**config.mk**
```make
export PLATFORM = asap7
export DESIGN_NAME = decode_stage
export DESIGN_NICKNAME = d
export VERILOG_FILES = /design/src/rtl/riscy_pkg.sv /design/src/rtl/regfile.sv /design/src/rtl/decode_stage.sv
export SDC_FILE = /design/constraint.sdc
export NUM_CORES = 2
export LEC_CHECK = 0
export BUFFER_PORTS_ARGS = -buffer_cell BUFx4_ASAP7_75t_R
export CAP_MARGIN = 5
export CELL_PAD_IN_SITES_DETAIL_PLACEMENT = 1
export CELL_PAD_IN_SITES_GLOBAL_PLACEMENT = 1
export CORE_UTILIZATION = 46
export CORNER = BC
export CTS_BUF_LIST = BUFx16f_ASAP7_75t_R
export CTS_CLUSTER_DIAMETER = 8
export DETAILED_ROUTE_END_ITERATION = 10
export PLACE_DENSITY_LB_ADDON = 0.1
export SLEW_MARGIN = 15
export SYNTH_ARGS = -nofsm -noshare
export SYNTH_HDL_FRONTEND = slang
export SYNTH_SLANG_ARGS = --single-unit
```
**constraint.sdc**
```tcl
# times in ps, capacitances in fF
create_clock -name clk -period 260 [get_ports clk]
set_input_delay 39 -clock clk [delete_from_list [all_inputs] [get_ports clk]]
set_output_delay 39 -clock clk [all_outputs]
set_load 3 [all_outputs]
```
**src/rtl/riscy_pkg.sv**
```systemverilog
// riscy_pkg: shared ALU-instruction encodings and the legality rule for the decode stage.
// Contents: XLEN, opcode constants, funct3 enum, funct7 constants, alu_legal() helper.
package riscy_pkg;

    localparam int XLEN = 32;

    localparam logic [6:0] OPC_OP     = 7'b0110011;
    localparam logic [6:0] OPC_OP_IMM = 7'b0010011;

    localparam logic [6:0] F7_BASE = 7'b0000000;
    localparam logic [6:0] F7_ALT  = 7'b0100000;

    typedef enum logic [2:0] {
        F3_ADD  = 3'b000,
        F3_SLL  = 3'b001,
        F3_SLT  = 3'b010,
        F3_SLTU = 3'b011,
        F3_XOR  = 3'b100,
        F3_SR   = 3'b101,
        F3_OR   = 3'b110,
        F3_AND  = 3'b111
    } funct3_e;

    // F7_ALT selects SUB (with ADD) or SRA (with SR) on OP; on OP-IMM only the
    // right shift may carry it, and SLLI must have an all-zero upper field.
    function automatic logic alu_legal(input logic [31:0] instr);
        logic [6:0] f7;
        logic [2:0] f3;
        f7 = instr[31:25];
        f3 = instr[14:12];
        if (instr[6:0] == OPC_OP)
            return f7 == F7_BASE || (f7 == F7_ALT && (f3 == F3_ADD || f3 == F3_SR));
        if (instr[6:0] == OPC_OP_IMM)
            return f3 == F3_SLL ? f7 == F7_BASE :
                   f3 == F3_SR  ? (f7 == F7_BASE || f7 == F7_ALT) : 1'b1;
        return 1'b0;
    endfunction

endpackage

```
**src/rtl/regfile.sv**
```systemverilog
// regfile: 32 x XLEN register file, two combinational read ports, one write port.
// Ports: clk, rst (sync, active-high, clears all entries); we/waddr/wdata write port;
//        raddr1/rdata1 and raddr2/rdata2 read ports. x0 always reads 0 and ignores writes.
module regfile
    import riscy_pkg::*;
(
    input  logic            clk,
    input  logic            rst,
    input  logic            we,
    input  logic [4:0]      waddr,
    input  logic [XLEN-1:0] wdata,
    input  logic [4:0]      raddr1,
    output logic [XLEN-1:0] rdata1,
    input  logic [4:0]      raddr2,
    output logic [XLEN-1:0] rdata2
);

    logic [XLEN-1:0] mem [32];

    always_ff @(posedge clk) begin
        if (rst) begin
            for (int i = 0; i < 32; i++) mem[i] <= '0;
        end else if (we && waddr != 5'd0) begin
            mem[waddr] <= wdata;
        end
    end

    assign rdata1 = raddr1 == 5'd0 ? '0 : mem[raddr1];
    assign rdata2 = raddr2 == 5'd0 ? '0 : mem[raddr2];

endmodule

```
**src/rtl/decode_stage.sv**
```systemverilog
// decode_stage: RV32I OP/OP-IMM decode and issue with RAW scoreboard, feeding the ALU.
// Ports: clk, rst (sync, active-high); fetch side if_valid/if_ready/if_instr;
//        write-back wb_en/wb_addr/wb_data; flush; ALU side ex_ready/ex_valid,
//        funct3, funct7, rs1, rs2, rd_addr; illegal (one-cycle pulse).
// Option: DECODE_BYPASS_EN lets a source read wb_data in the write-back cycle
//         instead of waiting a cycle for the pending bit to clear.
module decode_stage
    import riscy_pkg::*;
(
    input  logic            clk,
    input  logic            rst,
    input  logic            if_valid,
    output logic            if_ready,
    input  logic [31:0]     if_instr,
    input  logic            wb_en,
    input  logic [4:0]      wb_addr,
    input  logic [XLEN-1:0] wb_data,
    input  logic            flush,
    input  logic            ex_ready,
    output logic            ex_valid,
    output logic [2:0]      funct3,
    output logic            funct7,
    output logic [XLEN-1:0] rs1,
    output logic [XLEN-1:0] rs2,
    output logic [4:0]      rd_addr,
    output logic            illegal
);

    logic [4:0]      rs1_idx;
    logic [4:0]      rs2_idx;
    logic [4:0]      rd_idx;
    logic [2:0]      f3;
    logic            is_op;
    logic            is_imm;
    logic            is_shift;
    logic            legal;
    logic            f7_bit;
    logic            byp1;
    logic            byp2;
    logic            hazard;
    logic            accept;
    logic [XLEN-1:0] rf1;
    logic [XLEN-1:0] rf2;
    logic [XLEN-1:0] src1;
    logic [XLEN-1:0] src2;
    logic [XLEN-1:0] op_b;
    logic [31:0]     pending;
    logic [31:0]     pending_nx;

    assign rs1_idx  = if_instr[19:15];
    assign rs2_idx  = if_instr[24:20];
    assign rd_idx   = if_instr[11:7];
    assign f3       = if_instr[14:12];
    assign is_op    = if_instr[6:0] == OPC_OP;
    assign is_imm   = if_instr[6:0] == OPC_OP_IMM;
    assign is_shift = f3 == F3_SLL || f3 == F3_SR;
    assign legal    = alu_legal(if_instr);
    assign f7_bit   = is_op ? if_instr[30] : (is_imm && f3 == F3_SR) ? if_instr[30] : 1'b0;

    regfile u_rf (
        .clk    (clk),
        .rst    (rst),
        .we     (wb_en),
        .waddr  (wb_addr),
        .wdata  (wb_data),
        .raddr1 (rs1_idx),
        .rdata1 (rf1),
        .raddr2 (rs2_idx),
        .rdata2 (rf2)
    );

`ifdef DECODE_BYPASS_EN
    assign byp1 = wb_en && wb_addr == rs1_idx && rs1_idx != 5'd0;
    assign byp2 = wb_en && wb_addr == rs2_idx && rs2_idx != 5'd0;
`else
    assign byp1 = 1'b0;
    assign byp2 = 1'b0;
`endif

    assign src1 = byp1 ? wb_data : rf1;
    assign src2 = byp2 ? wb_data : rf2;
    assign op_b = is_op    ? src2 :
                  is_shift ? {27'b0, rs2_idx} :
                             {{20{if_instr[31]}}, if_instr[31:20]};

    // rs1 is always considered a source; rs2 only when it names a register (OP).
    assign hazard   = (pending[rs1_idx] && !byp1) || (is_op && pending[rs2_idx] && !byp2);
    assign if_ready = !rst && !flush && !hazard && (!ex_valid || ex_ready);
    assign accept   = if_valid && if_ready;

    // Clears are applied before the set so a same-edge set of the same index wins.
    // A flushed instruction only releases its rd if the ALU did not take it this cycle.
    always_comb begin
        pending_nx = pending;
        if (wb_en && wb_addr != 5'd0) pending_nx[wb_addr] = 1'b0;
        if (flush && ex_valid && !ex_ready) pending_nx[rd_addr] = 1'b0;
        if (accept && legal && rd_idx != 5'd0) pending_nx[rd_idx] = 1'b1;
    end

    always_ff @(posedge clk) begin
        if (rst) begin
            pending  <= '0;
            ex_valid <= 1'b0;
            illegal  <= 1'b0;
            funct3   <= 3'b0;
            funct7   <= 1'b0;
            rs1      <= '0;
            rs2      <= '0;
            rd_addr  <= 5'd0;
        end else begin
            pending <= pending_nx;
            illegal <= accept && !legal;
            if (accept && legal) begin
                ex_valid <= 1'b1;
                funct3   <= f3;
                funct7   <= f7_bit;
                rs1      <= src1;
                rs2      <= op_b;
                rd_addr  <= rd_idx;
            end else if (flush || ex_ready) begin
                ex_valid <= 1'b0;
            end
        end
    end

endmodule

```
### After elaboration in Yosys (flattened, before gate mapping)

Memory sizes are Yosys's and may differ from the RTL's.
Cells that the tools add are included.
Widths: inputs -> output; s select.

* bits in registers: 107
* RAM bits: 1024
* output and inout port bits: 76
* word-level logic and storage cells: 102
* memories kept: 1

* $lt $le $gt $ge: 8
* equal/unequal tests: 5
* muxes and demuxes: 38
* bitwise gates (word level): 5
* reduce and logical (&&, ||, !) cells: 37

Memory list
* u_rf.mem: depth 32, bits a word 32, read ports 2, clocked after Yosys merged registers in 0, write ports 32, line regfile.sv:18 `logic [XLEN-1:0] mem [32];`

Operator list (count)
* $mux 32: 8
* $and 32x32->32: 2
* $not 32->32: 2
* $or 32x32->32: 1
* $reduce_or 32->1: 1
* $lt 5x6->1 const B: 5
* $mux 1: 24
* $logic_and 1x1->1: 16
* $demux 1 s5: 3
* $ge 5x1->1 const B: 3
* $eq 7x6->1 const B: 2
* $bmux 1 s5: 2
* $logic_not 5->1: 2
* $reduce_bool 5->1: 2
* $eq 7x5->1 const B: 1
* $logic_not 7->1: 1
* $logic_or 1x1->1: 7
* $logic_not 1->1: 6
* $mux 5: 1
* $eq 3x1->1 const B: 1
* $eq 3x3->1 const B: 1
* $logic_not 3->1: 1
* $reduce_bool 2->1: 1

### Depth between registers and ports, before layout

* depth in word-level cells: 11
* gate-level depth with buffers: 11
* mapped depth without buffers: 7

### Hierarchy

A second synthesis with hierarchy kept.

* cell total of the unflattened synthesis: 7889
* area, all modules: 964.350 µm²

Modules (own cells, without submodules)
* regfile: times used 1, cells each 7183, area each 877.293 µm², seq. area each 289.267 µm²
* decode_stage: times used 1, cells each 706, area each 87.057 µm², seq. area each 31.201 µm²

### Worst setup path before layout

No wires, ideal clock.

* kind: input-to-reg
* start: input port if_instr[22]
* end: register rs2[20]
* library setup time: 15.1 ps
* arrival: 235.9 ps
* data required time: 244.9 ps
* setup slack: 9.1 ps
* stages: 9
* buffers on the path: 2
* cells stage by stage: BUFx3 > INVx2 > AND2x4 > AO222x2 > OA33x2 > OA211x2 > NAND3x1 > BUFx2 > OA21x2

* longest elaborated chain between the ends: 9
* elaborated cells between the ends (all ways): 13

RTL lines
* start, declared: line decode_stage.sv:14 `input logic [31:0] if_instr,`
* $bmux 1 s5: line decode_stage.sv:87 `assign hazard = (pending[rs1_idx] && !byp1) || (is_op && pending[rs2_idx] && !byp2);`
* $mux 1 (not written as such): line decode_stage.sv:87
* $logic_and 1x1->1: line decode_stage.sv:87
* $logic_or 1x1->1: line decode_stage.sv:87
* $logic_not 1->1: line decode_stage.sv:88 `assign if_ready = !rst && !flush && !hazard && (!ex_valid || ex_ready);`
* $logic_and 1x1->1 (2 in series): line decode_stage.sv:88
* $logic_and 1x1->1: line decode_stage.sv:89 `assign accept = if_valid && if_ready;`
* $logic_and 1x1->1: line decode_stage.sv:113 `if (accept && legal) begin`
* end signal, assigned: line decode_stage.sv:118 `rs2 <= op_b;`
* end, declared: line decode_stage.sv:24 `output logic [XLEN-1:0] rs2,`

Several ways; a longest one is shown, not always the timed one. The select of a mux whose other input is x is not followed.
A chain may end at the register's enable or synchronous reset.

### Worst setup path after layout

* start: register pending[27]
* end: output port if_ready

* longest elaborated chain between the ends: 7
* elaborated cells between the ends (all ways): 9

RTL lines
* start, declared: line decode_stage.sv:47 `logic [31:0] pending;`
* start signal, assigned: line decode_stage.sv:111 `pending <= pending_nx;`
* $bmux 1 s5: line decode_stage.sv:87
* $mux 1 (not written as such): line decode_stage.sv:87
* $logic_and 1x1->1: line decode_stage.sv:87
* $logic_or 1x1->1 *: line decode_stage.sv:87
* $logic_not 1->1 *: line decode_stage.sv:88
* $logic_and 1x1->1 * (2 in series): line decode_stage.sv:88
* end, declared: line decode_stage.sv:13 `output logic if_ready,`

Every way passes the cells marked *; elsewhere a longest branch is shown, timed or not. The select of a mux whose other input is x is not followed.

==> flow_summary.html <==
<table>
<tr><th>Metric</th><th>Value</th></tr>
<tr><th colspan="2">Power</th></tr>
<tr><td>Leakage power</td><td>735 nW</td></tr>
<tr><td>VDD IR-drop max</td><td>approximately 0.009 V</td></tr>
<tr><td>Power density relative to cell area</td><td>~17,000 nW/um2</td></tr>
<tr><th colspan="2">Run</th></tr>
<tr><td>Maxcap violations</td><td>0</td></tr>
<tr><th colspan="2">Die</th></tr>
<tr><td>Total core area</td><td>just over 2000 um2</td></tr>
<tr><td>Horizontal extent of the die</td><td>around 47 um</td></tr>
<tr><td>IO Count</td><td>between 150 and 200</td></tr>
<tr><td>Overall die height</td><td>47.1 um</td></tr>
<tr><td>Die area</td><td>about 2200 um2</td></tr>
<tr><td>Initial standard-cell utilization of the core</td><td>0.463</td></tr>
<tr><td>Number of cell rows</td><td>166</td></tr>
<tr><th colspan="2">Worst setup path</th></tr>
<tr><td>Largest delay share family, worst path</td><td>compound AO/OA/AOI/OAI gates</td></tr>
<tr><td>Sort of element at the end of the critical path</td><td>primary output</td></tr>
<tr><td>Crit path kind</td><td>reg -&gt; out</td></tr>
<tr><td>Data required time of the critical path</td><td>221 ps</td></tr>
<tr><td>Endpoint of the worst register-to-register path</td><td>rs1[2]</td></tr>
<tr><td>Delay of the slowest cell on the worst path</td><td>~43 ps</td></tr>
<tr><td>Sort of element at the start of the critical path</td><td>register</td></tr>
<tr><td>Cell type of the slowest stage on the worst timing path</td><td>DFFHQNx1</td></tr>
<tr><td>Max FO, Critical Path</td><td>3</td></tr>
<tr><td>Slack of the worst reg-to-reg path</td><td>-10 ps</td></tr>
<tr><td>Worst endpoint data arrival time</td><td>about 280 ps</td></tr>
<tr><td>Worst-path cell chain</td><td>AND2x2, AO21x1, BUFx3, AO221x1, OA31x2, AND2x4, BUFx3, AND2x4, BUFx6f</td></tr>
<tr><td>Number of buffers and inverters on the critical path</td><td>3</td></tr>
<tr><td>Worst R2R Start</td><td>pending[15]</td></tr>
<tr><td>Logic depth of the worst path, buffers included</td><td>9</td></tr>
<tr><td>R2R depth</td><td>10</td></tr>
<tr><th colspan="2">Final layout</th></tr>
<tr><td>Most common cell after layout, fill and taps aside</td><td>OA211x2</td></tr>
<tr><td>Commonest non-fill, non-tap cells in the layout</td><td>OA211x2, NAND2x1, DFFHQNx1</td></tr>
<tr><td>Antenna diode instance count</td><td>0</td></tr>
<tr><td>Number of fill cells in the layout</td><td>roughly 14,000</td></tr>
<tr><td>Final core utilization</td><td>0.514</td></tr>
<tr><td>Area Growth Syn to Fin</td><td>11.0%</td></tr>
<tr><td>Total Nets Final</td><td>8,028</td></tr>
<tr><td>Post-route non-filler standard cell count</td><td>between 8,000 and 9,000</td></tr>
<tr><td>Share of layout cells above drive strength 1</td><td>0.374</td></tr>
<tr><th colspan="2">Clock network</th></tr>
<tr><td>Clock latency reported for the late side of the worst-skew pair</td><td>approximately 85 ps</td></tr>
<tr><td>H-tree depth</td><td>3</td></tr>
<tr><td>Clk buf depth</td><td>3</td></tr>
<tr><td>Number of clock sinks seen by CTS</td><td>approximately 1,100</td></tr>
<tr><td>CTS tree</td><td>done</td></tr>
<tr><td>Clock-pin transition on the worst setup and hold timing paths</td><td>just over 10 ps</td></tr>
<tr><td>CTS Root Buffer Type</td><td>BUFx16f</td></tr>
<tr><td>Number of buffers added by the clock tree synthesis step</td><td>roughly 110</td></tr>
<tr><th colspan="2">Synthesis</th></tr>
<tr><td>Post-synth cell types</td><td>42</td></tr>
<tr><td>Adder and majority gate portion of the synthesized area</td><td>0</td></tr>
<tr><td>Most frequently used flop master after synthesis</td><td>DFFHQNx1</td></tr>
<tr><td>Dominant cell type by area after synthesis</td><td>DFFHQNx1</td></tr>
<tr><td>Share of Yosys cell area claimed by the top area cell type</td><td>0.342</td></tr>
<tr><td>Number of instances in the synthesized netlist</td><td>between 7,000 and 8,000</td></tr>
<tr><td>Share of the synthesized area in compound gates (AO/OA/AOI/OAI)</td><td>0.374</td></tr>
<tr><td>Largest family of logic cells by synthesized area</td><td>compound AO/OA/AOI/OAI gates</td></tr>
<tr><td>Basic-gate share of the synthesized area counting and, or, nand and nor cells</td><td>0.177</td></tr>
<tr><td>Warning count from the yosys run</td><td>1</td></tr>
<tr><td>Fraction of registers with async set/reset</td><td>0</td></tr>
<tr><td>FF+latch count, synth</td><td>1,099</td></tr>
<tr><td>Nets in the synthesized netlist</td><td>7,851</td></tr>
<tr><td>Fraction of synthesized cell area in xor and xnor cells</td><td>0</td></tr>
<tr><td>Largest cells by area after synthesis</td><td>DFFHQNx1, OA211x2, NAND2x1</td></tr>
<tr><td>Area of the mapped netlist</td><td>937 um2</td></tr>
<tr><td>Fraction of the yosys area taken by sequential cells</td><td>0.342</td></tr>
<tr><td>Post-synthesis average cell area</td><td>approximately 0.12 um2</td></tr>
<tr><th colspan="2">Drt</th></tr>
<tr><td>Post-detailed-route via-to-cell ratio</td><td>between 9 and 10</td></tr>
<tr><td>Drt wl/cell</td><td>between 4 and 5 um</td></tr>
<tr><td>Wire length after detailed routing</td><td>around 37,000 um</td></tr>
<tr><td>Remaining routing DRC violations</td><td>0</td></tr>
<tr><td>Number of detailed-route iterations in the first pass</td><td>6</td></tr>
<tr><td>Antenna-violating nets left</td><td>0</td></tr>
<tr><td>Number of vias after detailed routing</td><td>between 80,000 and 90,000</td></tr>
<tr><td>Detailed Route Iter0 Violations</td><td>2,426</td></tr>
<tr><th colspan="2">Timing</th></tr>
<tr><td>Setup TNS after final layout</td><td>-128 ps</td></tr>
<tr><td>Max Freq</td><td>3.17 GHz</td></tr>
<tr><td>Relative max-transition margin</td><td>0.476</td></tr>
<tr><td>Count of final hold-check violations</td><td>0</td></tr>
<tr><td>Final critical path time including I/O delays and setup</td><td>between 300 and 400 ps</td></tr>
<tr><td>RSZ-0062 raised after global routing</td><td>true</td></tr>
<tr><td>Actual transition at the worst max-transition pin</td><td>between 150 and 200 ps</td></tr>
<tr><td>Fraction of the cycle the final worst path needs</td><td>1.21</td></tr>
<tr><td>Final Setup Violations</td><td>16</td></tr>
<tr><td>Setup slack after layout</td><td>-55.8 ps</td></tr>
<tr><td>Final worst clock skew</td><td>around 11 ps</td></tr>
<tr><td>WHS</td><td>15.2 ps</td></tr>
<tr><td>Final-report max-slew violation count</td><td>0</td></tr>
<tr><th colspan="2">Status</th></tr>
<tr><td>Violations in the final reports</td><td>negative setup slack</td></tr>
<tr><td>Result of the run</td><td>complete, but fails checks</td></tr>
<tr><th colspan="2">Hold path</th></tr>
<tr><td>Hold_sp</td><td>wb_data[16]</td></tr>
<tr><td>Classification of the worst-slack hold path</td><td>in -&gt; reg</td></tr>
<tr><td>Endpoint, Worst Hold</td><td>u_rf.mem[16][16]</td></tr>
<tr><td>Worst hold path stage count</td><td>3</td></tr>
<tr><th colspan="2">Place</th></tr>
<tr><td>Placed wire-length estimate after detailed placement</td><td>25,400 um</td></tr>
<tr><td>Routability congestion estimate</td><td>between 0.6 and 0.7</td></tr>
<tr><td>Placement-stage worst setup slack</td><td>-32.7 ps</td></tr>
<tr><td>Total instance count after detailed placement</td><td>8,146</td></tr>
<tr><td>Input/output buffers</td><td>150</td></tr>
<tr><th colspan="2">GRT</th></tr>
<tr><td>Maximum number of pins on one net before global-route repair</td><td>53</td></tr>
<tr><td>All-Layer GR Usage</td><td>0.193</td></tr>
<tr><td>Wire length of the first global-routing pass</td><td>50,400 um</td></tr>
<tr><td>Vias in the first global route</td><td>69,900</td></tr>
<tr><td>Residual overflow from global routing</td><td>0</td></tr>
</table>
[where the power goes]
group / internal (mW) / leakage (nW) / switching [mW]
combinational: 1.05 / 505 / 1.39
sequential: 6.49 / 181 / 0.0595
clock: 4.77 / 49.1 / 3.42
total: 12.3 / 735 / 4.87
[cell usage after synthesis (63+ instances only)]
| master | count |
|---|---|
| AND2x2 | 239 |
| NOR2x1 | 159 |
| INVx1 | 771 |
| OA21x2 | 298 |
| OA211x2 | 1230 |
| AOI21x1 | 63 |
| BUFx2 | 784 |
| OR3x1 | 120 |
| AO221x1 | 113 |
| OAI21x1 | 110 |
| AO21x1 | 887 |
| AO22x1 | 164 |
| AND3x1 | 103 |
| NAND2x1 | 1129 |
| DFFHQNx1 | 1099 |
| AO32x1 | 173 |
| BUFx3 | 70 |
[state kept, by name, indices dropped and copies added, names as in the netlist]
name and cells:
illegal 1, funct7 1, rs1 32, rd_addr 5, rs2 32, pending 32
ex_valid 1, u_rf.mem 992, funct3 3
[cell families (layout without fill, tap and decap cells)]
logic type,count (synthesis),in the layout
AOI/OAI and AO/OA,3159,3159
buffers and inverters,1650,1924
DFF,1099,1099
and+or+nand+nor,1868,1868
[stage by stage]
| stage | cell area, um2 | power (mW) |
|---|---|---|
| global placement | 976 | 9.06 |
| floorplan | 937 | 8.45 |
| global route | 1040 | 17.4 |
| detailed placement | 976 | 9.07 |
| CTS | 1040 | 17.1 |
| finish | 1040 | 17.2 |
[worst max-delay path by stage]
stage | slack, ps | end | start
5_1_grt | -61 | if_ready | pending[11]
3_3_place_gp | -33 | rs1[7] | if_instr[20]
6_report | -56 | if_ready | pending[27]
3_5_place_dp | -33 | rs1[0] | if_instr[20]
2_1_floorplan | 9 | rs2[20] | if_instr[22]
4_1_cts | -65 | if_ready | pending[15]
[layer usage]
metal	global-route usage	vias to the layer above	wire length [um]
M2	0.447	48100	12800
M3	0.385	7340	17400
M5	0.0320	37	919
M1	-	27900	-
M7	0.0000996	-	2
M6	0.000696	2	52
M4	0.0773	704	6040
[what timing repair did]
item / 4_1_cts / 5_1_grt
hold endpoints to repair: 814 / 0
resized for setup: 10 / 9
endpoints found under the setup margin: 10 / 44
pin swaps: 7 / 3
setup buffers: 6 / 3
hold buffers: 101 / 0
[worst register-to-register path, delay by kind of cell, from the launching register on]
| kind | cells | stage delay, ps |
|---|---|---|
| compound gates | 6 | 145 |
| buf+inv | 3 | 57 |
| flops | 1 | 46 |
| simple gates | 1 | 14 |
[area by class of cell]
class | count | area [um2] | area share
repair buffers | 938 | 100 | 0.0964
flip-flops and latches | 1099 | 320 | 0.308
well taps | 416 | 12.1 | 0.0117
inverters | 776 | 34.2 | 0.0329
clock buffers | 129 | 41.4 | 0.0398
clock inverters | 81 | 14.0 | 0.0135
multi-input cells | 5027 | 517 | 0.498
No activity file was read; power rests on OpenSTA's default activity.
